$ cat config.mk
export PLATFORM = asap7
export DESIGN_NAME = mc_ctrl
export DESIGN_NICKNAME = d
export VERILOG_FILES = /design/src/rtl/mc_ctrl.sv
export SDC_FILE = /design/constraint.sdc
export NUM_CORES = 1
export LEC_CHECK = 0
export BUFFER_PORTS_ARGS = -buffer_cell BUFx2_ASAP7_75t_R
export CORE_ASPECT_RATIO = 0.7
export CORE_MARGIN = 1
export CORE_UTILIZATION = 30
export CORNER = TC
export DETAILED_ROUTE_END_ITERATION = 6
export HOLD_SLACK_MARGIN = 2.0
export PLACE_DENSITY = 0.58
export SLEW_MARGIN = 40
export SYNTH_ARGS = -nofsm -noshare
export SYNTH_HDL_FRONTEND = slang
export SYNTH_SLANG_ARGS = --single-unit
$ cat constraint.sdc
# times in ps, capacitances in fF
create_clock -name clk -period 1060 [get_ports clk]
set_input_delay 212 -clock clk [delete_from_list [all_inputs] [get_ports clk]]
set_output_delay 212 -clock clk [all_outputs]
set_load 5 [all_outputs]
$ cat src/rtl/mc_ctrl.sv
// mc_ctrl: multi-cycle MIPS control unit sequencing IF/ID/EX/MEM/WB over a shared
// memory port, with a memory-wait timeout, sticky halt and retired-instruction counter.
module mc_ctrl #(
    parameter bit EXT_ISA = 1'b1,
    parameter int TIMEOUT = 15,
    parameter int CNT_W   = 32
) (
    input  logic             clk,
    input  logic             rst_n,
    input  logic [31:0]      instr_i,
    input  logic             breq_i,
    input  logic             mem_ready_i,
    output logic             mem_req_o,
    output logic             mem_sel_o,
    output logic             mem_we_o,
    output logic             ir_we_o,
    output logic             pc_we_o,
    output logic [1:0]       pc_sel_o,
    output logic             reg_we_o,
    output logic [1:0]       wd_sel_o,
    output logic [1:0]       rd_sel_o,
    output logic             bsel_o,
    output logic [2:0]       alu_op_o,
    output logic [2:0]       state_o,
    output logic             halted_o,
    output logic [CNT_W-1:0] instret_o
);
    localparam int CW = (TIMEOUT > 0) ? $clog2(TIMEOUT + 1) : 1;

    typedef enum logic [2:0] {
        S_IF   = 3'd0,
        S_ID   = 3'd1,
        S_EX   = 3'd2,
        S_MEM  = 3'd3,
        S_WB   = 3'd4,
        S_HALT = 3'd7
    } state_e;

    typedef enum logic [3:0] {
        OP_ADDU, OP_SUBU, OP_AND, OP_OR, OP_SLT, OP_ORI, OP_LUI,
        OP_LW, OP_SW, OP_BEQ, OP_BNE, OP_J, OP_JAL, OP_ILL
    } op_e;

    state_e           state_q, state_d;
    logic [CW-1:0]    cnt_q, cnt_d;
    logic             halted_q, halted_d;
    logic [CNT_W-1:0] instret_q, instret_d;
    op_e              op;
    logic [2:0]       alu_ex;
    logic             is_r, is_imm, is_mem, is_br, is_jmp;
    logic             waiting, tmo, retire;
    logic             unused_instr;

    assign unused_instr = ^instr_i[25:6];

    // Extended ops decode as illegal when EXT_ISA is off.
    always_comb begin
        op = OP_ILL;
        case (instr_i[31:26])
            6'h00: begin
                case (instr_i[5:0])
                    6'h21:   op = OP_ADDU;
                    6'h23:   op = OP_SUBU;
                    6'h24:   op = EXT_ISA ? OP_AND : OP_ILL;
                    6'h25:   op = OP_OR;
                    6'h2a:   op = EXT_ISA ? OP_SLT : OP_ILL;
                    default: op = OP_ILL;
                endcase
            end
            6'h0d:   op = OP_ORI;
            6'h0f:   op = EXT_ISA ? OP_LUI : OP_ILL;
            6'h23:   op = OP_LW;
            6'h2b:   op = OP_SW;
            6'h04:   op = OP_BEQ;
            6'h05:   op = EXT_ISA ? OP_BNE : OP_ILL;
            6'h02:   op = EXT_ISA ? OP_J : OP_ILL;
            6'h03:   op = OP_JAL;
            default: op = OP_ILL;
        endcase
    end

    always_comb begin
        alu_ex = 3'd0;
        case (op)
            OP_ADDU:      alu_ex = 3'd1;
            OP_SUBU:      alu_ex = 3'd2;
            OP_OR,
            OP_ORI:       alu_ex = 3'd3;
            OP_AND:       alu_ex = 3'd4;
            OP_SLT:       alu_ex = 3'd5;
            OP_LUI:       alu_ex = 3'd6;
            default:      alu_ex = 3'd0;
        endcase
    end

    assign is_r   = op inside {OP_ADDU, OP_SUBU, OP_AND, OP_OR, OP_SLT};
    assign is_mem = op inside {OP_LW, OP_SW};
    assign is_imm = is_mem || op == OP_ORI || op == OP_LUI;
    assign is_br  = op inside {OP_BEQ, OP_BNE};
    assign is_jmp = op inside {OP_J, OP_JAL};

    // A ready on the cycle the count would reach TIMEOUT still completes the access.
    assign waiting = (state_q == S_IF || state_q == S_MEM) && !mem_ready_i;
    assign tmo     = (TIMEOUT != 0) && waiting && cnt_q == CW'(TIMEOUT - 1);

    always_ff @(posedge clk or negedge rst_n) begin
        if (!rst_n) begin
            state_q   <= S_IF;
            cnt_q     <= '0;
            halted_q  <= 1'b0;
            instret_q <= '0;
        end else begin
            state_q   <= state_d;
            cnt_q     <= cnt_d;
            halted_q  <= halted_d;
            instret_q <= instret_d;
        end
    end

    always_comb begin
        state_d = state_q;
        case (state_q)
            S_IF:    state_d = mem_ready_i ? S_ID : (tmo ? S_HALT : S_IF);
            S_ID:    state_d = (op == OP_ILL) ? S_HALT : (is_jmp ? S_IF : S_EX);
            S_EX:    state_d = is_mem ? S_MEM : (is_br ? S_IF : S_WB);
            S_MEM:   state_d = mem_ready_i ? ((op == OP_SW) ? S_IF : S_WB) : (tmo ? S_HALT : S_MEM);
            S_WB:    state_d = S_IF;
            default: state_d = S_HALT;
        endcase
    end

    assign cnt_d     = (state_d != state_q) ? '0 : (waiting ? cnt_q + CW'(1) : cnt_q);
    assign halted_d  = halted_q || state_d == S_HALT;
    assign instret_d = instret_q + CNT_W'(retire);

    always_comb begin
        mem_req_o = 1'b0;
        mem_sel_o = 1'b0;
        mem_we_o  = 1'b0;
        ir_we_o   = 1'b0;
        pc_we_o   = 1'b0;
        pc_sel_o  = 2'd0;
        reg_we_o  = 1'b0;
        wd_sel_o  = 2'd0;
        rd_sel_o  = 2'd0;
        bsel_o    = 1'b0;
        alu_op_o  = 3'd0;
        retire    = 1'b0;
        case (state_q)
            S_IF: begin
                mem_req_o = 1'b1;
                ir_we_o   = mem_ready_i && rst_n;
                pc_we_o   = mem_ready_i && rst_n;
            end
            S_ID: begin
                if (is_jmp) begin
                    pc_we_o  = 1'b1;
                    pc_sel_o = 2'd2;
                    reg_we_o = op == OP_JAL;
                    wd_sel_o = (op == OP_JAL) ? 2'd2 : 2'd0;
                    rd_sel_o = (op == OP_JAL) ? 2'd2 : 2'd0;
                    retire   = 1'b1;
                end
            end
            S_EX: begin
                alu_op_o = alu_ex;
                bsel_o   = is_imm;
                if (is_br) begin
                    pc_sel_o = 2'd1;
                    pc_we_o  = (op == OP_BEQ) ? breq_i : !breq_i;
                    retire   = 1'b1;
                end
            end
            S_MEM: begin
                alu_op_o  = alu_ex;
                bsel_o    = is_imm;
                mem_req_o = 1'b1;
                mem_sel_o = 1'b1;
                mem_we_o  = op == OP_SW;
                retire    = op == OP_SW && mem_ready_i;
            end
            S_WB: begin
                alu_op_o = alu_ex;
                bsel_o   = is_imm;
                reg_we_o = 1'b1;
                rd_sel_o = is_r ? 2'd0 : 2'd1;
                wd_sel_o = (op == OP_LW) ? 2'd1 : 2'd0;
                retire   = 1'b1;
            end
            default: ;
        endcase
    end

    assign state_o   = state_q;
    assign halted_o  = halted_q;
    assign instret_o = instret_q;
endmodule

$ cat asap7_excerpts/config.mk
# From asap7/config.mk (excerpt)
# The design's config.mk overrides what is set with ?=.
export DONT_USE_CELLS          = *x1p*_ASAP7* *xp*_ASAP7*
export DONT_USE_CELLS          += SDF* ICG*
export MIN_ROUTING_LAYER       ?= M2
export MIN_CLK_ROUTING_LAYER   ?= M4
export MAX_ROUTING_LAYER       ?= M7
$ cat asap7_excerpts/tech.lef
# From asap7/lef/asap7_tech_1x_201209.lef (excerpt)
LAYER M1
  TYPE ROUTING ;
  DIRECTION VERTICAL ;
  PITCH 0.036 ;
  WIDTH 0.018 ;
END M1
LAYER M2
  TYPE ROUTING ;
  DIRECTION HORIZONTAL ;
  WIDTH 0.018 ;
  PITCH 0.045 0.036 ;
END M2
LAYER M3
  TYPE ROUTING ;
  DIRECTION VERTICAL ;
  PITCH 0.036 ;
  WIDTH 0.018 ;
END M3
LAYER M4
  TYPE ROUTING ;
  DIRECTION HORIZONTAL ;
  PITCH 0.048 ;
  WIDTH 0.024 ;
END M4
LAYER M5
  TYPE ROUTING ;
  DIRECTION VERTICAL ;
  PITCH 0.048 ;
  WIDTH 0.024 ;
END M5
LAYER M6
  TYPE ROUTING ;
  DIRECTION HORIZONTAL ;
  PITCH 0.064 ;
  WIDTH 0.032 ;
END M6
LAYER M7
  TYPE ROUTING ;
  DIRECTION VERTICAL ;
  PITCH 0.064 ;
  WIDTH 0.032 ;
  TYPE ROUTING ;
  DIRECTION VERTICAL ;
END M7
# From asap7/lef/asap7sc7p5t_28_R_1x_220121a.lef (excerpt)
SITE asap7sc7p5t
  CLASS CORE ;
  SIZE 0.054 BY 0.270 ;
END asap7sc7p5t
$ cat asap7_excerpts/setRC.tcl
# From asap7/setRC.tcl (excerpt)
# kohm/um and fF/um, for estimates until the routed wires are extracted.
set_layer_rc -layer M2 -resistance 4.62311E-02 -capacitance 1.84542E-01
set_layer_rc -layer M3 -resistance 3.63251E-02 -capacitance 1.53955E-01
set_layer_rc -layer M4 -resistance 2.03083E-02 -capacitance 1.89434E-01
set_layer_rc -layer M5 -resistance 1.93005E-02 -capacitance 1.71593E-01
set_layer_rc -layer M6 -resistance 1.18619E-02 -capacitance 1.76146E-01
set_layer_rc -layer M7 -resistance 1.25311E-02 -capacitance 1.47030E-01
set_wire_rc -signal -resistance 3.23151E-02 -capacitance 1.73323E-01
set_wire_rc -clock -resistance 5.13971E-02 -capacitance 1.44549E-01
$ cat asap7_excerpts/cells.lib
/* Parts of the Liberty data used for synthesis and timing (excerpt, values as in the source).
   Cells: for some kinds of gate, the type with the most instances after synthesis (run 1). It also
   covers part of the worst setup path after layout (run 1). Some of that path's arcs have their
   delay table, with only the index points near the path's slews and loads. Of an arc's conditions,
   only those that set its delay on the path are kept. Units and nominal conditions, the same in
   each file, are given once. Other cells, attributes and tables are omitted. */
/* asap7/lib/NLDM/asap7sc7p5t_INVBUF_RVT_TT_nldm_220122.lib.gz */
library (asap7sc7p5t_INVBUF_RVT_TT_nldm_211120) {
  delay_model : table_lookup;
  capacitive_load_unit (1,ff);
  leakage_power_unit : "1pW";
  time_unit : "1ps";
  voltage_unit : "1V";
  nom_temperature : 25;
  nom_voltage : 0.7;
  operating_conditions (PVT_0P7V_25C) {
    process : 1;
    temperature : 25;
    voltage : 0.7;
  }
  lu_table_template (delay_template_7x7_x1) {
    variable_1 : input_net_transition;
    variable_2 : total_output_net_capacitance;
  }
  cell (BUFx2_ASAP7_75t_R) {
    area : 0.0729;
    pin (Y) {
      direction : output;
      function : "A";
      timing () {
        related_pin : "A";
        timing_sense : positive_unate;
        timing_type : combinational;
        cell_fall (delay_template_7x7_x1) {
          index_1 ("5, 10, 20");
          index_2 ("2.88, 5.76");
          values ( \
            "21.5177, 26.7805", \
            "23.2247, 28.4881", \
            "26.8191, 32.0155" \
          );
        }
      }
    }
    pin (A) {
      direction : input;
      capacitance : 0.534279;
    }
  }
  cell (INVx1_ASAP7_75t_R) {
    area : 0.04374;
    leakage_power () {
      value : 51.1588;
    }
    pin (Y) {
      direction : output;
      function : "!A";
    }
    pin (A) {
      direction : input;
      capacitance : 0.619928;
    }
  }
}
/* asap7/lib/NLDM/asap7sc7p5t_OA_RVT_TT_nldm_211120.lib.gz */
library (asap7sc7p5t_OA_RVT_TT_nldm_211120) {
  lu_table_template (delay_template_7x7_x1) {
    variable_1 : input_net_transition;
    variable_2 : total_output_net_capacitance;
  }
  cell (OA211x2_ASAP7_75t_R) {
    area : 0.11664;
    pin (Y) {
      direction : output;
      function : "(A1 * B * C) + (A2 * B * C)";
      timing () {
        related_pin : "B";
        timing_sense : positive_unate;
        timing_type : combinational;
        when : "(A1 * A2 * C)";
        cell_fall (delay_template_7x7_x1) {
          index_1 ("10, 20");
          index_2 ("1.44, 2.88");
          values ( \
            "36.8354, 40.8781", \
            "40.1358, 44.159" \
          );
        }
      }
    }
    pin (A1) {
      direction : input;
      capacitance : 0.488092;
    }
    pin (A2) {
      direction : input;
      capacitance : 0.516908;
    }
    pin (B) {
      direction : input;
      capacitance : 0.393812;
    }
    pin (C) {
      direction : input;
      capacitance : 0.404454;
    }
  }
}
/* asap7/lib/NLDM/asap7sc7p5t_SEQ_RVT_TT_nldm_220123.lib */
library (asap7sc7p5t_SEQ_RVT_TT_nldm_220123) {
  cell (DFFASRHQNx1_ASAP7_75t_R) {
    area : 0.37908;
    leakage_power () {
      value : 288.555;
    }
    pin (QN) {
      direction : output;
      function : "IQN";
    }
    pin (CLK) {
      direction : input;
      capacitance : 0.462899;
    }
    pin (D) {
      direction : input;
      capacitance : 0.561679;
    }
    pin (RESETN) {
      direction : input;
      capacitance : 0.73979;
    }
    pin (SETN) {
      direction : input;
      capacitance : 1.07945;
    }
    ff (IQN,IQNN) {
      clear : "!SETN";
      clocked_on : "CLK";
      next_state : "!D";
      preset : "!RESETN";
    }
  }
}
/* asap7/lib/NLDM/asap7sc7p5t_SIMPLE_RVT_TT_nldm_211120.lib.gz */
library (asap7sc7p5t_SIMPLE_RVT_TT_nldm_211120) {
  lu_table_template (delay_template_7x7_x1) {
    variable_1 : input_net_transition;
    variable_2 : total_output_net_capacitance;
  }
  cell (AND3x1_ASAP7_75t_R) {
    area : 0.08748;
    pin (Y) {
      direction : output;
      function : "(A * B * C)";
      timing () {
        related_pin : "B";
        timing_sense : positive_unate;
        timing_type : combinational;
        cell_fall (delay_template_7x7_x1) {
          index_1 ("20, 40");
          index_2 ("0.72, 1.44");
          values ( \
            "19.7583, 22.4385", \
            "24.8667, 27.6454" \
          );
        }
      }
    }
    pin (A) {
      direction : input;
      capacitance : 0.589755;
    }
    pin (B) {
      direction : input;
      capacitance : 0.553015;
    }
    pin (C) {
      direction : input;
      capacitance : 0.55229;
    }
  }
  cell (AND4x1_ASAP7_75t_R) {
    area : 0.10206;
    pin (Y) {
      direction : output;
      function : "(A * B * C * D)";
      timing () {
        related_pin : "D";
        timing_sense : positive_unate;
        timing_type : combinational;
        cell_rise (delay_template_7x7_x1) {
          index_1 ("40, 80");
          index_2 ("1.44, 2.88, 5.76");
          values ( \
            "38.8643, 45.865, 58.1706", \
            "42.8539, 50.0161, 62.5208" \
          );
        }
      }
    }
    pin (A) {
      direction : input;
      capacitance : 0.59462;
    }
    pin (B) {
      direction : input;
      capacitance : 0.552521;
    }
    pin (C) {
      direction : input;
      capacitance : 0.549304;
    }
    pin (D) {
      direction : input;
      capacitance : 0.567779;
    }
  }
  cell (NOR2x1_ASAP7_75t_R) {
    area : 0.08748;
    pin (Y) {
      direction : output;
      function : "(!A * !B)";
      timing () {
        related_pin : "A";
        timing_sense : negative_unate;
        timing_type : combinational;
        cell_rise (delay_template_7x7_x1) {
          index_1 ("20, 40");
          index_2 ("2.88, 5.76");
          values ( \
            "22.4117, 33.688", \
            "27.3509, 39.1046" \
          );
        }
      }
    }
    pin (A) {
      direction : input;
      capacitance : 1.00136;
    }
    pin (B) {
      direction : input;
      capacitance : 1.01718;
    }
  }
  cell (OR3x1_ASAP7_75t_R) {
    area : 0.08748;
    leakage_power () {
      value : 98.7865;
    }
    pin (Y) {
      direction : output;
      function : "(A) + (B) + (C)";
      timing () {
        related_pin : "C";
        timing_sense : positive_unate;
        timing_type : combinational;
        cell_fall (delay_template_7x7_x1) {
          index_1 ("20, 40");
          index_2 ("0.72, 1.44");
          values ( \
            "31.1625, 34.7543", \
            "34.8504, 38.4776" \
          );
        }
      }
    }
    pin (A) {
      direction : input;
      capacitance : 0.591509;
    }
    pin (B) {
      direction : input;
      capacitance : 0.553062;
    }
    pin (C) {
      direction : input;
      capacitance : 0.553348;
    }
  }
  cell (XNOR2x2_ASAP7_75t_R) {
    area : 0.16038;
    leakage_power () {
      value : 236.537;
    }
    pin (Y) {
      direction : output;
      function : "(A * B) + (!A * !B)";
    }
    pin (A) {
      direction : input;
      capacitance : 0.972655;
    }
    pin (B) {
      direction : input;
      capacitance : 0.940348;
    }
  }
}
After elaboration in Yosys (flattened, before gate mapping)

Cells that the tools add are included.

Output and inout port bits: 52
Register bits after elaboration: 40
Input port bits: 36
Word-level logic and storage cells: 98

Reductions and logical operators: 21
Muxes and demuxes: 38
Equal/unequal tests: 33
Add/subtract/negate cells: 2

Operator list:

| kind                  | number |
|---|---|
| $eq A6 B6 Y1 const B  | 7 |
| $pmux W4 S9           | 1 |
| $add A32 B1 Y32       | 1 |
| $eq A4 B4 Y1 const B  | 7 |
| $mux W3               | 9 |
| $pmux W4 S5           | 1 |
| $pmux W3 S6           | 1 |
| $eq A4 B3 Y1 const B  | 4 |
| $pmux W3 S5           | 1 |
| $mux W1               | 13 |
| $eq A6 B2 Y1 const B  | 2 |
| $eq A6 B3 Y1 const B  | 2 |
| $eq A6 B4 Y1 const B  | 2 |
| $pmux W2 S2           | 3 |
| $eq A4 B2 Y1 const B  | 2 |
| $mux W2               | 4 |
| $mux W4               | 2 |
| $reduce_bool A2 Y1    | 4 |
| $eq A3 B2 Y1 const B  | 2 |
| $eq A3 B3 Y1 const B  | 2 |
| $logic_not A6 Y1      | 1 |
| $reduce_bool A5 Y1    | 1 |
| $add A4 B1 Y4 const B | 1 |
| $eq A4 B1 Y1 const B  | 1 |
| other kinds (12)      | 20 |

Logic depth before layout (Yosys ltp)

Gate-level depths: netlist (run 1).

Depth in word-level cells: 10
Mapped depth: 10
Depth with buffers taken out: 8

Worst setup path before layout (run 1)

Ideal clock, no wire load.

Path type: in2out
Start point: input port instr_i[29]
End point: output port rd_sel_o[0]
Data required time: 848.0 ps
Stages: 8
Buffers on the path: 1
Arrival time: 471.4 ps
Slack: 376.6 ps
Cells stage by stage: BUFx3 > NOR2x1 > AND4x1 > NOR3x1 > AND3x1 > OR4x1 > OR3x1 > OA211x2

Longest elaborated chain between the ends: 6
Elaborated cells between the ends (all ways): 22
Those cells by class: 14 x eq/ne; 4 x mux; 4 x reduce/logical

RTL lines:

| item                                                            | line     | text |
|---|---|---|
| start, declared                                                 | 10       | `input logic [31:0] instr_i,` |
| $eq A6 B2 Y1 (tied with other cells)                            | 59       | `case (instr_i[31:26])` |
| $pmux W4 S9 *                                                   | 59       |  |
| $eq A4 B1 Y1 (tied with other cells)                            | 96       | `assign is_r = op inside {OP_ADDU, OP_SUBU, OP_AND, OP_OR, OP_SLT};` |
| $reduce_bool A5 Y1 / $reduce_bool A2 Y1 (equally long branches) | 96, 100  |  |
| $mux W1 / $mux W2 (equally long branches)                       | 186, 156 |  |
| $pmux W2 S2 *                                                   | 149      | `case (state_q)` |
| end, declared                                                   | 21       | `output logic [1:0] rd_sel_o,` |

Every way passes the cells marked *; elsewhere a longest branch is shown, timed or not.

Final worst setup path (run 1)

Start point: input port instr_i[31]
End point: output port rd_sel_o[0]

The elaborated chain is that of the path after synthesis.

The excerpt's cells in the synthesized netlist (run 1)

Instances and area:

| library cell                  | number | area (um^2) |
|---|---|---|
| INVx1                         | 56     | 2.449 |
| DFFASRHQNx1                   | 40     | 15.163 |
| XNOR2x2                       | 27     | 4.330 |
| OR3x1                         | 20     | 1.750 |
| NOR2x1                        | 14     | 1.225 |
| AND4x1                        | 12     | 1.225 |
| AND3x1                        | 11     | 0.962 |
| OA211x2                       | 3      | 0.350 |
| BUFx2                         | 3      | 0.219 |
| types not in the excerpt (25) | 113    | 12.276 |
| all cells                     | 299    | 39.949 |

Slew, load and delay along the final worst setup path (run 1)

Extracted parasitics: loads include the wires, and delays are computed at the effective capacitance, not at the whole load.

Path type: in2out
Input arrival: 212.0 ps

Arcs:

| library cell | pins | edges      | input wire delay (ps) | input slew (ps) | output load (fF) | arc delay (ps) |
|---|---|---|---|---|---|---|
| BUFx2        | A->Y | fall->fall | 0.0                   | 0.1             | 5.52             | 24.2 |
| NOR2x1       | A->Y | fall->rise | 0.8                   | 24.4            | 5.20             | 32.5 |
| AND4x1       | D->Y | rise->rise | 0.2                   | 51.4            | 4.48             | 53.6 |
| NOR3x1       | C->Y | rise->fall | 0.6                   | 48.7            | 3.41             | 35.7 |
| AND3x1       | B->Y | fall->fall | 0.2                   | 39.7            | 1.39             | 27.3 |
| OR4x1        | A->Y | fall->fall | 0.2                   | 13.5            | 3.91             | 47.7 |
| OR3x1        | C->Y | fall->fall | 0.5                   | 37.1            | 0.54             | 33.4 |
| OA211x2      | B->Y | fall->fall | 0.0                   | 10.9            | 0.67             | 34.9 |
| BUFx2        | A->Y | fall->fall | 0.1                   | 12.8            | 5.17             | 28.1 |

Arrival time: 532.6 ps
Data required time: 848.0 ps
Slack: 315.4 ps

==> metrics.md, run 1 <==
| Metric | Value |
|---|---|
| Setup tns final | 0 ps |
| Overall routing resource usage | 0.05625 |
| Clk_skew | around 4 ps |
| Worst slew margin relative to its limit | 0.6947 |
| Transition at the pin with the smallest max-transition slack | 97.69 ps |
| Htree depth | 2 |
| Hold Path End | halted_o$_DFF_PN0_ |
| Starting Density | 0.3082 |
| Post-route standard cell area excluding fillers | around 50 um^2 |
| I/O pin cnt | 88 |
| Seq/Total Area, Yosys | 0.3796 |
| # Post-CTS Setup Buffers | 0 |
| Die height | 11.65 um |
| Reported max-cap violation count | 0 |
| Number of buffers inserted during clock tree synthesis | 5 |
| DR DRC count | 0 |
| Origin of the worst min-delay path | halted_o$_DFF_PN0_ |
| Routed wire per std cell | 1.799 um |
| Post-synthesis instance total | about 300 |
| Critical Path Source | instr_i[31] |
| Avg Synthesized Cell Area | 0.1336 um^2 |
| Arrival time of the worst setup path | 533 ps |
| Layout net count | 439 |
| CTS tree | built |
| Type of element capturing the critical path | output pin |
| First-pass GRT wire length | ~1.3 mm |
| Setup repair after global routing missed its margin | no |
| Number of max-slew violations in the final report | 0 |
| Required arrival time at the worst endpoint | 848 ps |
| Maximum ir drop on the vdd rail | between 0.0005 and 0.0006 V |
| Count of state elements after synthesis | 40 |
| CTS sink count | 40 |
| Clock transition at path regs | 22 ps |
| Average via count per standard cell | 6.512 |
| Number of global-route vias before repair | about 2,800 |
| Type of the tightest min-delay check | reg2reg |
| Clock latency on the worst-skew pair | 57 ps |
| Antenna-violating nets left | 0 |
| Final weighted congestion in routability-driven placement | 0.5323 |
| Final routed wirelength across all metal layers | 851 um |
| Starting DRT DRC Count | between 100 and 150 |
| Overflow left after global routing | 0 |
| Number of distinct library cells after synthesis | 34 |
| Number of synthesis warnings | 1 |
| Run status | completed |
| Clock tree buffer depth | 2 |
| Hold Path Cell Cnt | 2 |
| Critical path class | in2out |
| Vias | 3,080 |
| Post-cts repair resize count | 0 |
| Detailed placement HPWL | around 660 um |
| CTS Root Buffer Type | BUFx4_ASAP7_75t_R |
| Pwr/cell area | 1899 mW/mm^2 |
| Worst slack at placement | 318.4 ps |
| Reg2reg start | state_o[1]$_DFF_PN0_ |
| Period utilization | 0.7024 |
| X dimension of the die | 15.79 um |
| Critical path peak fanout | 8 |
| Reported leakage power | 41.82 nW |
| Fraction of final layout cells sized beyond drive strength 1 | 0.3548 |
| Cell area after placement | 47.46 um^2 |
| Number of buffers inserted by hold repair at cts | 0 |
| Worst-case setup margin in the final layout | 315.4 ps |
| Antenna diode instance count | 0 |
| Growth of design area from synthesis to finish | 21.93% |
| Number of rows created at floorplan | 35 |
| Largest net degree at the start of global routing | 42 |
| Kind of start point of the critical path | input port |
| Detailed Routing Iterations Pass 1 | 3 |
| Highest clock rate | 1.343 GHz |
| R2R depth | 8 |
| Number of port buffers | 67 |
| DIE AREA | 184.0 um^2 |
| Placeable core region | around 130 um^2 |
| R2r setup slk | 622 ps |
| Number of setup violations in the final report | 0 |
| Number of endpoints with negative hold slack in the final report | 0 |
| Final Critical Period | around 740 ps |
| Netlist area before placement | 39.95 um^2 |
| Capture instance of the worst register-to-register path | instret_o[28]$_DFF_PN0_ |
-- cell usage after synthesis --
cell                     count  area share
AND2x2_ASAP7_75t_R          14       0.031
AND2x4_ASAP7_75t_R           1      0.0036
AND3x1_ASAP7_75t_R          11       0.024
AND3x2_ASAP7_75t_R           3      0.0077
AND4x1_ASAP7_75t_R          12       0.031
AND5x1_ASAP7_75t_R           4       0.012
AND5x2_ASAP7_75t_R           1      0.0073
AO211x2_ASAP7_75t_R          2       0.012
AO21x1_ASAP7_75t_R          16       0.035
AO221x1_ASAP7_75t_R          2      0.0073
AO22x1_ASAP7_75t_R           1      0.0033
AO32x1_ASAP7_75t_R           2      0.0058
AOI22x1_ASAP7_75t_R          1      0.0036
BUFx2_ASAP7_75t_R            3      0.0055
BUFx3_ASAP7_75t_R            4      0.0088
BUFx4f_ASAP7_75t_R           1      0.0029
BUFx6f_ASAP7_75t_R           3       0.011
DFFASRHQNx1_ASAP7_75t_R     40        0.38
INVx1_ASAP7_75t_R           56       0.061
INVx2_ASAP7_75t_R            1      0.0015
NAND2x1_ASAP7_75t_R          6       0.013
NOR2x1_ASAP7_75t_R          14       0.031
NOR3x1_ASAP7_75t_R           2      0.0080
OA211x2_ASAP7_75t_R          3      0.0088
OA21x2_ASAP7_75t_R           8       0.020
OAI21x1_ASAP7_75t_R         11       0.032
OR2x2_ASAP7_75t_R            5       0.011
OR3x1_ASAP7_75t_R           20       0.044
OR4x1_ASAP7_75t_R           15       0.038
OR5x1_ASAP7_75t_R            5       0.015
TIEHIx1_ASAP7_75t_R          1      0.0011
XNOR2x1_ASAP7_75t_R          2      0.0088
XNOR2x2_ASAP7_75t_R         27        0.11
XOR2x2_ASAP7_75t_R           2      0.0080
-- flip-flops by register name (all words and copies together) (netlist names) --
| name | flops |
|---|---|
| state_o | 3 |
| cnt_q | 4 |
| halted_o | 1 |
| instret_o | 32 |
-- layout make-up --
cell class              instances  area [um^2]
clock buffers                   7       0.7873
fillers                       678        80.90
inverters                      57        2.508
multi-input cells             190        21.11
flip-flops and latches         40        15.16
well taps                      70        2.041
tie cells                      40        1.750
repair buffers                 69        5.351
-- cell usage in the layout, fill, tap and decap left out, types with 12 or more instances in the layout --
master	netlist	layout
BUFx2_ASAP7_75t_R	3	68
XNOR2x2_ASAP7_75t_R	27	27
AND4x1_ASAP7_75t_R	12	12
OR4x1_ASAP7_75t_R	15	15
INVx1_ASAP7_75t_R	56	56
TIEHIx1_ASAP7_75t_R	1	40
DFFASRHQNx1_ASAP7_75t_R	40	40
NOR2x1_ASAP7_75t_R	14	14
AND2x2_ASAP7_75t_R	14	14
OR3x1_ASAP7_75t_R	20	20
AO21x1_ASAP7_75t_R	16	16
-- power breakdown --
part / switching [mW] / leakage (nW) / internal (mW)
Sequential: 0.00354 / 6.72 / 0.0337
Combinational: 0.0158 / 34.1 / 0.0112
Clock: 0.0148 / 0.972 / 0.0134
Total: 0.0341 / 41.8 / 0.0584
-- metrics by stage --
step	std cells	hold WS, ps	utilization	total power [mW]
detailed placement	464	68.17	0.3661	0.06483
global route	473	68.57	0.3758	0.09606
floorplan	338	72.10	-	0.05973
global placement	464	67.86	0.3661	0.06465
CTS	471	67.49	0.3722	0.09276
finish	473	67.09	0.3758	0.09248
-- cell families (layout without fill, tap and decap cells) --
group / count (synthesis) / after routing / share of synthesized area
compound gates: 46 / 46 / 0.1281
xor+xnor: 31 / 31 / 0.1252
buf+inv: 68 / 133 / 0.09088
flops: 40 / 40 / 0.3796
other cells: 1 / 40 / 0.001095
simple gates: 113 / 113 / 0.2752
-- critical path: stages --
cell                 delay, ps
BUFx2_ASAP7_75t_R           24
NOR2x1_ASAP7_75t_R          32
AND4x1_ASAP7_75t_R          54
NOR3x1_ASAP7_75t_R          36
AND3x1_ASAP7_75t_R          27
OR4x1_ASAP7_75t_R           48
OR3x1_ASAP7_75t_R           33
OA211x2_ASAP7_75t_R         35
BUFx2_ASAP7_75t_R           28
-- worst max-delay path by stage --
stage                        to  slack (ps)  cells after the start
floorplan           rd_sel_o[0]         377                      8
global placement    rd_sel_o[0]         321                      9
detailed placement  rd_sel_o[0]         318                      9
CTS                 rd_sel_o[0]         318                      9
global route        rd_sel_o[0]         305                      9
finish              rd_sel_o[0]         315                      9
-- layer usage --
metal	GRT usage	wire [um]	vias to the layer above
M1	-	-	1171
M5	0.02143	46	0
M2	0.1400	364	1668
M7	0	0	-
M6	0	0	0
M4	0.02247	77	60
M3	0.09466	361	181
(Power assumes the default switching activity.)
==> inputs of run 2 (changes only) <==
--- a/config.mk
+++ b/config.mk
@@ -5,6 +5,7 @@
 export SDC_FILE = /design/constraint.sdc
 export NUM_CORES = 1
 export LEC_CHECK = 0
+export ABC_AREA = 1
 export BUFFER_PORTS_ARGS = -buffer_cell BUFx2_ASAP7_75t_R
 export CORE_ASPECT_RATIO = 0.7
 export CORE_MARGIN = 1
@@ -12,7 +13,7 @@
 export CORNER = TC
 export DETAILED_ROUTE_END_ITERATION = 6
 export HOLD_SLACK_MARGIN = 2.0
-export PLACE_DENSITY = 0.58
+export PLACE_DENSITY = 0.59
 export SLEW_MARGIN = 40
 export SYNTH_ARGS = -nofsm -noshare
 export SYNTH_HDL_FRONTEND = slang
==> constraint.sdc (replaced) <==
# times in ps, capacitances in fF
create_clock -name clk -period 680 [get_ports clk]
set_input_delay 136 -clock clk [delete_from_list [all_inputs] [get_ports clk]]
set_output_delay 136 -clock clk [all_outputs]
set_load 5 [all_outputs]
==> run 2 against run 1 <==
Net effect: area after synthesis increased by 7.3%; power grew to 2.6 times the previous value; clock power rose by 51%; combinational power rose to 4.4 times the previous value; global-route usage grew 0.065 points; wire length grew 4.8%; sequential cell count unchanged; critical path depth rose by 2; critical endpoint unchanged; largest cell class unchanged; largest power group is now combinational logic.
==> metrics.md, run 2 <==
| Metric | Value |
|---|---|
| DIE AREA | 195.4 um^2 (+6.2%) |
| Final Critical Period | 549.2 ps |
| Routed wire per std cell | 1.756 um (-2.4%) |
| Clock transition at path regs | 22 ps (about the same) |
| Compound-cell area share of the yosys netlist | 0.08098 (-0.04712) |
| Growth of design area from synthesis to finish | 21.74% |
| Setup repair after global routing missed its margin | no |
| Number of max-slew violations in the final report | 0 (unchanged) |
| Antenna diode instance count | 0 (unchanged) |
| Maximum ir drop on the vdd rail | 0.001116 V (+120%) |
| Period utilization | 0.8077 |
| Clock latency on the worst-skew pair | 56 ps (about the same) |
| I/O pin cnt | 88 (unchanged) |
| First-pass GRT wire length | 1.444 mm (+7.4%) |
| CTS Root Buffer Type | BUFx4_ASAP7_75t_R |
| Number of setup violations in the final report | 0 (unchanged) |
| Proportion of netlist area held by the largest area contributor | 0.3539 (-0.02570) |
| Most instantiated flip-flop cell in the synthesis netlist | DFFASRHQNx1_ASAP7_75t_R |
| Seq/Total Area, Yosys | 0.3539 (-0.02570) |
| Power, Total | 0.2367 mW (+160%) |
| Post-cts repair resize count | 0 (unchanged) |
| CTS sink count | 40 (unchanged) |
| Die height | 12.00 um (+3.0%) |
| Setup tns final | 0 ps (unchanged) |
| Reported max-cap violation count | 0 (unchanged) |
| M4 WL post-DR | 63 um (-18%) |
| Simple-gate share of the synthesized area | 0.3545 (+0.07936) |
| Vias | 3,131 (+1.7%) |
| Overflow left after global routing | 0 (unchanged) |
| Clock tree buffer depth | 2 (unchanged) |
| Clk_skew | 3.374 ps (-0.6153 ps) |
| Transition at the pin with the smallest max-transition slack | 136.4 ps (+38.73 ps) |
| Adder-cell area share of the yosys netlist | 0 (unchanged) |
| CTS tree | built |
| Overall routing resource usage | 0.05691 (+0.0006544) |
| Cell area after placement | 51.38 um^2 (+8.3%) |
| Starting Density | 0.3092 (+0.001031) |
| Cell type contributing the most total cell area after synthesis | DFFASRHQNx1_ASAP7_75t_R |
| Type of the tightest min-delay check | reg2reg |
| # Post-CTS Setup Buffers | 0 (unchanged) |
| Netlist area before placement | 42.85 um^2 (+7.3%) |
| Required arrival time at the worst endpoint | 544 ps (-304 ps) |
| Number of buffers inserted during clock tree synthesis | 5 (unchanged) |
| Largest net degree at the start of global routing | 41 (-2.4%) |
| Starting DRT DRC Count | 28 (-80%) |
| Number of buffers inserted by hold repair at cts | 0 (unchanged) |
| Final routed wirelength across all metal layers | 892 um (+4.8%) |
| Fraction of final layout cells sized beyond drive strength 1 | 0.3326 (-0.02227) |
| Number of synthesis warnings | 1 (unchanged) |
| Leading cell type in the layout, fill and taps excluded | INVx1_ASAP7_75t_R |
| Reported leakage power | 41.44 nW (-0.92%) |
| Highest clock rate | 1.821 GHz |
| Most frequent cell after synthesis | INVx1_ASAP7_75t_R |
| XOR/XNOR Fraction of Synth Area | 0.1245 (-0.0006503) |
| Arrival time of the worst setup path | 413 ps (-119 ps) |
| Detailed Routing Iterations Pass 1 | 4 (+1) |
| Htree depth | 2 (unchanged) |
| Hold Worst Slack | 68.02 ps (+0.9301 ps) |
| Critical path peak fanout | 6 (-2) |
| Worst slew margin relative to its limit | 0.5737 (-0.1210) |
| Layout net count | 472 (+7.5%) |
| Ys async rst share | 1.000 (unchanged) |
| X dimension of the die | 16.28 um (+3.1%) |
| Antenna-violating nets left | 0 (unchanged) |
| DR DRC count | 0 (unchanged) |
| Number of port buffers | 67 (unchanged) |
| Max Used Layer | M5 |
| Largest family of logic cells by synthesized area | simple AND/OR/NAND/NOR gates |
| M2 Routed Length | 376 um (+3.3%) |
| Kind of start point of the critical path | input port |
| Detailed placement HPWL | 738 um (+11%) |
| Post-route standard cell area excluding fillers | 52.17 um^2 (+7.1%) |
| Placeable core region | 138.6 um^2 (+6.9%) |
| Commonest non-fill, non-tap cells in the layout | INVx1_ASAP7_75t_R, BUFx2_ASAP7_75t_R, DFFASRHQNx1_ASAP7_75t_R, TIEHIx1_ASAP7_75t_R, NOR2x1_ASAP7_75t_R |
| Number of inserted filler cells in the final layout | 699 (+3.1%) |
| Avg Synthesized Cell Area | 0.1318 um^2 (-1.3%) |
| Number of flip-flops under the largest register name | 32 (unchanged) |
| Type of element capturing the critical path | output pin |
| Post-synthesis instance total | 325 (+8.7%) |
| Number of distinct library cells after synthesis | 36 (+5.9%) |
| Leading post-synthesis cells by cell area | DFFASRHQNx1_ASAP7_75t_R, XOR2x2_ASAP7_75t_R, NOR2x1_ASAP7_75t_R |
| Number of global-route vias before repair | 2,977 (+5.2%) |
| Run status | completed |
| Average via count per standard cell | 6.163 (-5.3%) |
| Critical path class | in2out |
| Final weighted congestion in routability-driven placement | 0.5363 (+0.75%) |
| Pwr/cell area | 4536 mW/mm^2 (+140%) |
| List of most frequent post-synthesis cells | INVx1_ASAP7_75t_R, DFFASRHQNx1_ASAP7_75t_R, NOR2x1_ASAP7_75t_R, XOR2x2_ASAP7_75t_R, AND3x1_ASAP7_75t_R |
| Number of rows created at floorplan | 36 (+2.9%) |
| M3 wirelength from detailed routing | 393 um (+8.9%) |
| Count of state elements after synthesis | 40 (unchanged) |
| Number of endpoints with negative hold slack in the final report | 0 (unchanged) |
-- run 2: area by class of cell --
cell class	instances	area, um^2	area share
tie	40	1.750	0.03354
multi-input combinational	206	24.00	0.4600
inverter	75	3.397	0.06512
sequential	40	15.16	0.2907
clock buffer	7	0.7873	0.01509
timing repair buffer	68	4.972	0.09530
tap	72	2.100	0.04025
-- run 2: cell families after synthesis --
group / after synthesis
flip-flops: 40
buffers and inverters: 78
AND/OR/NAND/NOR: 141
AO/OA/AOI/OAI: 32
XOR/XNOR: 33
other: 1
-- run 2: worst paths after layout --
check,endpoint,from,cells past startpoint,slack (ps)
worst min register to register,halted_o$_DFF_PN0_,halted_o$_DFF_PN0_,2,68
worst max register to register,instret_o[31]$_DFF_PN0_,state_o[0]$_DFF_PN0_,9,290
min in group asynchronous,instret_o[15]$_DFF_PN0_,rst_n,2,111
max in group asynchronous,cnt_q[2]$_DFFE_PN0P_,rst_n,2,530
worst max-delay path,rd_sel_o[0],instr_i[31],11,131
worst min-delay path,halted_o$_DFF_PN0_,halted_o$_DFF_PN0_,2,68
-- run 2: metrics by stage --
stage	setup WS, ps	std cells	util
4_1_cts	131.2	508	0.3765
5_1_grt	118.1	508	0.3765
3_3_place_gp	133.9	501	0.3708
3_5_place_dp	131.4	501	0.3708
6_report	130.8	508	0.3765
2_1_floorplan	168.4	364	-
-- run 2: worst max-delay path, stage by stage --
cell                 delay (ps)
BUFx2_ASAP7_75t_R            17
NOR2x1_ASAP7_75t_R           30
AND4x1_ASAP7_75t_R           52
INVx1_ASAP7_75t_R            15
NAND2x1_ASAP7_75t_R          20
NOR2x1_ASAP7_75t_R           25
NAND2x1_ASAP7_75t_R          18
AND3x1_ASAP7_75t_R           34
NAND3x1_ASAP7_75t_R          16
AND3x1_ASAP7_75t_R           19
BUFx2_ASAP7_75t_R            27
-- run 2: metal layers --
metal,up-vias,GRT usage
M1,1209,-
M2,1680,0.1381
M3,178,0.1030
M4,64,0.01569
M5,0,0.02306
M6,0,0
M7,-,0
-- run 2: power by group --
group	internal (mW)	switching (mW)
clock	0.0209	0.0218
sequential	0.0641	0.0103
combinational	0.0417	0.0778
==> inputs of run 3 (changes only) <==
--- a/config.mk
+++ b/config.mk
@@ -5,7 +5,7 @@
 export SDC_FILE = /design/constraint.sdc
 export NUM_CORES = 1
 export LEC_CHECK = 0
-export ABC_AREA = 1
+export ABC_AREA = 0
 export BUFFER_PORTS_ARGS = -buffer_cell BUFx2_ASAP7_75t_R
 export CORE_ASPECT_RATIO = 0.7
 export CORE_MARGIN = 1
@@ -13,7 +13,7 @@
 export CORNER = TC
 export DETAILED_ROUTE_END_ITERATION = 6
 export HOLD_SLACK_MARGIN = 2.0
-export PLACE_DENSITY = 0.59
+export PLACE_DENSITY = 0.6
 export SLEW_MARGIN = 40
 export SYNTH_ARGS = -nofsm -noshare
 export SYNTH_HDL_FRONTEND = slang
==> constraint.sdc (replaced) <==
# times in ps, capacitances in fF
create_clock -name clk -period 460 [get_ports clk]
set_input_delay 92 -clock clk [delete_from_list [all_inputs] [get_ports clk]]
set_output_delay 92 -clock clk [all_outputs]
set_load 5 [all_outputs]
==> run 3 against run 2 <==
Net effect: die area is 5.8% lower; clock-buffer cell count stayed put; global-route usage hardly changed; clock skew is 2.2 ps higher; worst setup slack worse by 130 ps; final area is 3.7% lower; sequential cell count stayed put; power is 9.1% lower; non-clock buffer count is 19 higher; final cell count is 3.3% lower; critical path depth is 2 lower; highest routed layer unchanged.
==> metrics.md, run 3 (same netlist as run 1, synthesis figures left out) <==
| Metric | Value |
|---|---|
| Worst slew margin relative to its limit | 0.5874 (+0.01376) |
| Kind of start point of the critical path | input port |
| Number of buffers inserted by hold repair at cts | 0 (unchanged) |
| Final weighted congestion in routability-driven placement | 0.5583 (+4.1%) |
| Net switching power | 0.07867 mW (-28%) |
| CTS sink count | 40 (unchanged) |
| Die height | 11.65 um (-2.9%) |
| Number of rows created at floorplan | 35 (-2.8%) |
| Reported max-cap violation count | 0 (unchanged) |
| CTS tree | built |
| Average via count per standard cell | 6.367 (+3.3%) |
| Portion of total power attributed to sequential cells | 0.389 (+0.074) |
| Clock latency on the worst-skew pair | 58 ps (about the same) |
| Pwr/cell area | 4282 mW/mm^2 (-5.6%) |
| Hold Worst Slack | 67.13 ps (-0.8849 ps) |
| Number of global-route vias before repair | 2,888 (-3.0%) |
| # Post-CTS Setup Buffers | 0 (unchanged) |
| Placeable core region | 129.6 um^2 (-6.5%) |
| Final Non-Filler Cells | 491 (-3.3%) |
| DIE AREA | 184.0 um^2 (-5.8%) |
| Number of setup violations in the final report | 0 (unchanged) |
| Area taken by flip-flops and latches | 15.16 um^2 (unchanged) |
| Antenna diode instance count | 0 (unchanged) |
| Setup repair after global routing missed its margin | yes |
| Routed wire per std cell | 1.729 um (-1.5%) |
| Detailed Routing Iterations Pass 1 | 3 (-1) |
| Commonest non-fill, non-tap cells in the layout | BUFx2_ASAP7_75t_R, INVx1_ASAP7_75t_R, DFFASRHQNx1_ASAP7_75t_R, TIEHIx1_ASAP7_75t_R, XNOR2x2_ASAP7_75t_R |
| Clk_skew | 5.546 ps (+2.172 ps) |
| Worst-case setup margin in the final layout | 4.809 ps (-126.0 ps) |
| Detailed placement HPWL | 682.2 um (-7.6%) |
| Clock tree buffer depth | 2 (unchanged) |
| Arrival time of the worst setup path | 363 ps (-50 ps) |
| Maximum ir drop on the vdd rail | 0.001400 V (+25%) |
| Critical path class | in2out |
| Starting DRT DRC Count | 87 (+210%) |
| First-pass GRT wire length | 1.372 mm (-5.0%) |
| Fraction of final layout cells sized beyond drive strength 1 | 0.3872 (+0.05460) |
| Number of endpoints with negative hold slack in the final report | 0 (unchanged) |
| Number of port buffers | 67 (unchanged) |
| Worst slack at placement | 0.07952 ps (-131.3 ps) |
| Run status | completed |
| Clock transition at path regs | 21 ps (about the same) |
| Placed cell count | 484 (-3.4%) |
| Highest clock rate | 2.197 GHz |
| Logic gate share of total power | 0.314 (-0.191) |
| X dimension of the die | 15.79 um (-3.0%) |
| Number of inserted filler cells in the final layout | 665 (-4.9%) |
| Part of the power in the clock network | 0.297 (+0.116) |
| CTS Root Buffer Type | BUFx4_ASAP7_75t_R |
| Final Critical Period | roughly 460 ps |
| Share of the core filled with cells | 0.3876 (+0.01115) |
| Starting Density | 0.3082 (-0.001031) |
| Growth of design area from synthesis to finish | 25.77% |
| Number of max-slew violations in the final report | 0 (unchanged) |
| Post-cts repair resize count | 1 (+1) |
| Type of the tightest min-delay check | reg2reg |
| Antenna-violating nets left | 0 (unchanged) |
| Layout net count | 457 (-3.2%) |
| Leading cell type in the layout, fill and taps excluded | BUFx2_ASAP7_75t_R |
| Vias | 3,126 (-0.16%) |
| Period utilization | 0.9895 |
| Transition at the pin with the smallest max-transition slack | 132.0 ps (-4.403 ps) |
| Reported leakage power | 44.77 nW (+8.0%) |
| Post-route standard cell area excluding fillers | 50.24 um^2 (-3.7%) |
| I/O pin cnt | 88 (unchanged) |
| Number of flip-flops under the largest register name | 32 (unchanged) |
| Footprint of the multi-input gates | 21.17 um^2 (-12%) |
| Final routed wirelength across all metal layers | 849 um (-4.8%) |
| Htree depth | 2 (unchanged) |
| Critical path peak fanout | 6 (unchanged) |
| Overall routing resource usage | 0.05723 (+0.0003254) |
| Cell Int Power | 0.1364 mW (+7.7%) |
| Largest net degree at the start of global routing | 41 (unchanged) |
| Required arrival time at the worst endpoint | 368 ps (-176 ps) |
| Cell area after placement | 49.38 um^2 (-3.9%) |
| Type of element capturing the critical path | output pin |
| Overflow left after global routing | 0 (unchanged) |
| Number of buffers inserted during clock tree synthesis | 5 (unchanged) |
| Fraction of power spent switching nets | 0.3657 (-0.09876) |
| DR DRC count | 0 (unchanged) |
==> run 3: changes by cell type in the layout (fill, tap and decap cells not counted), sizes merged, moves of 7 or more <==
cell   change
XOR2      -31
NOR2      -29
XNOR2     +29
BUF       +19
INV       -18
OR3       +15
NAND2     -12
OR4       +11
AND3      -10
NAND3     -10
AO21       +7
==> run 3: through the flow <==
stage | TNS, ps | total power, mW
3_3_place_gp | 0 | 0.1526
3_5_place_dp | 0 | 0.1532
6_report | 0 | 0.2152
2_1_floorplan | 0 | 0.1376
4_1_cts | 0 | 0.2164
5_1_grt | -2.819 | 0.2242
==> run 3: power by group through the flow <==
stage / logic (mW) / registers (mW) / clock network (mW)
final: 0.0676 / 0.0837 / 0.0639
after global routing: 0.0711 / 0.0840 / 0.0691
after CTS: 0.0675 / 0.0836 / 0.0653
after detailed placement: 0.0672 / 0.0859 / 0
after global placement: 0.0668 / 0.0858 / 0
after floorplan: 0.0540 / 0.0836 / 0
==> run 3: final cells by class <==
class | instances | share of cell area
Multi-Input combinational cell | 190 | 0.4214
Tap cell | 70 | 0.04063
Sequential cell | 40 | 0.3018
Tie cell | 40 | 0.03482
Timing Repair Buffer | 87 | 0.1355
Inverter | 57 | 0.05020
Clock buffer | 7 | 0.01567
==> run 3: path summary, 6_finish.rpt <==
check | slack (ps) | endpoint | start | depth (start not counted)
max in group asynchronous | 355 | instret_o[4]$_DFF_PN0_ | rst_n | 2
max reg2reg | 69 | instret_o[28]$_DFF_PN0_ | state_o[2]$_DFF_PN0_ | 8
max | 5 | rd_sel_o[0] | instr_i[30] | 9
min reg2reg | 67 | halted_o$_DFF_PN0_ | halted_o$_DFF_PN0_ | 2
min in group asynchronous | 72 | cnt_q[3]$_DFFE_PN0P_ | rst_n | 2
min | 67 | halted_o$_DFF_PN0_ | halted_o$_DFF_PN0_ | 2
==> run 3: worst max-delay path, cell delays in order <==
cell	delay [ps]
BUFx2_ASAP7_75t_R	23
NOR2x2_ASAP7_75t_R	20
AND4x1_ASAP7_75t_R	41
NOR3x1_ASAP7_75t_R	23
AND3x1_ASAP7_75t_R	24
OR4x1_ASAP7_75t_R	42
OR3x1_ASAP7_75t_R	32
OA211x2_ASAP7_75t_R	35
BUFx2_ASAP7_75t_R	28
==> run 3: per-layer routing <==
layer	part of all wire	GRT usage	vias to the layer above	routed length [um]
M7	0	0	-	0
M6	0	0	0	0
M4	0.091	0.02203	52	77
M2	0.44	0.1462	1695	376
M1	-	-	1208	-
M5	0.046	0.01782	0	39
M3	0.42	0.09666	171	355
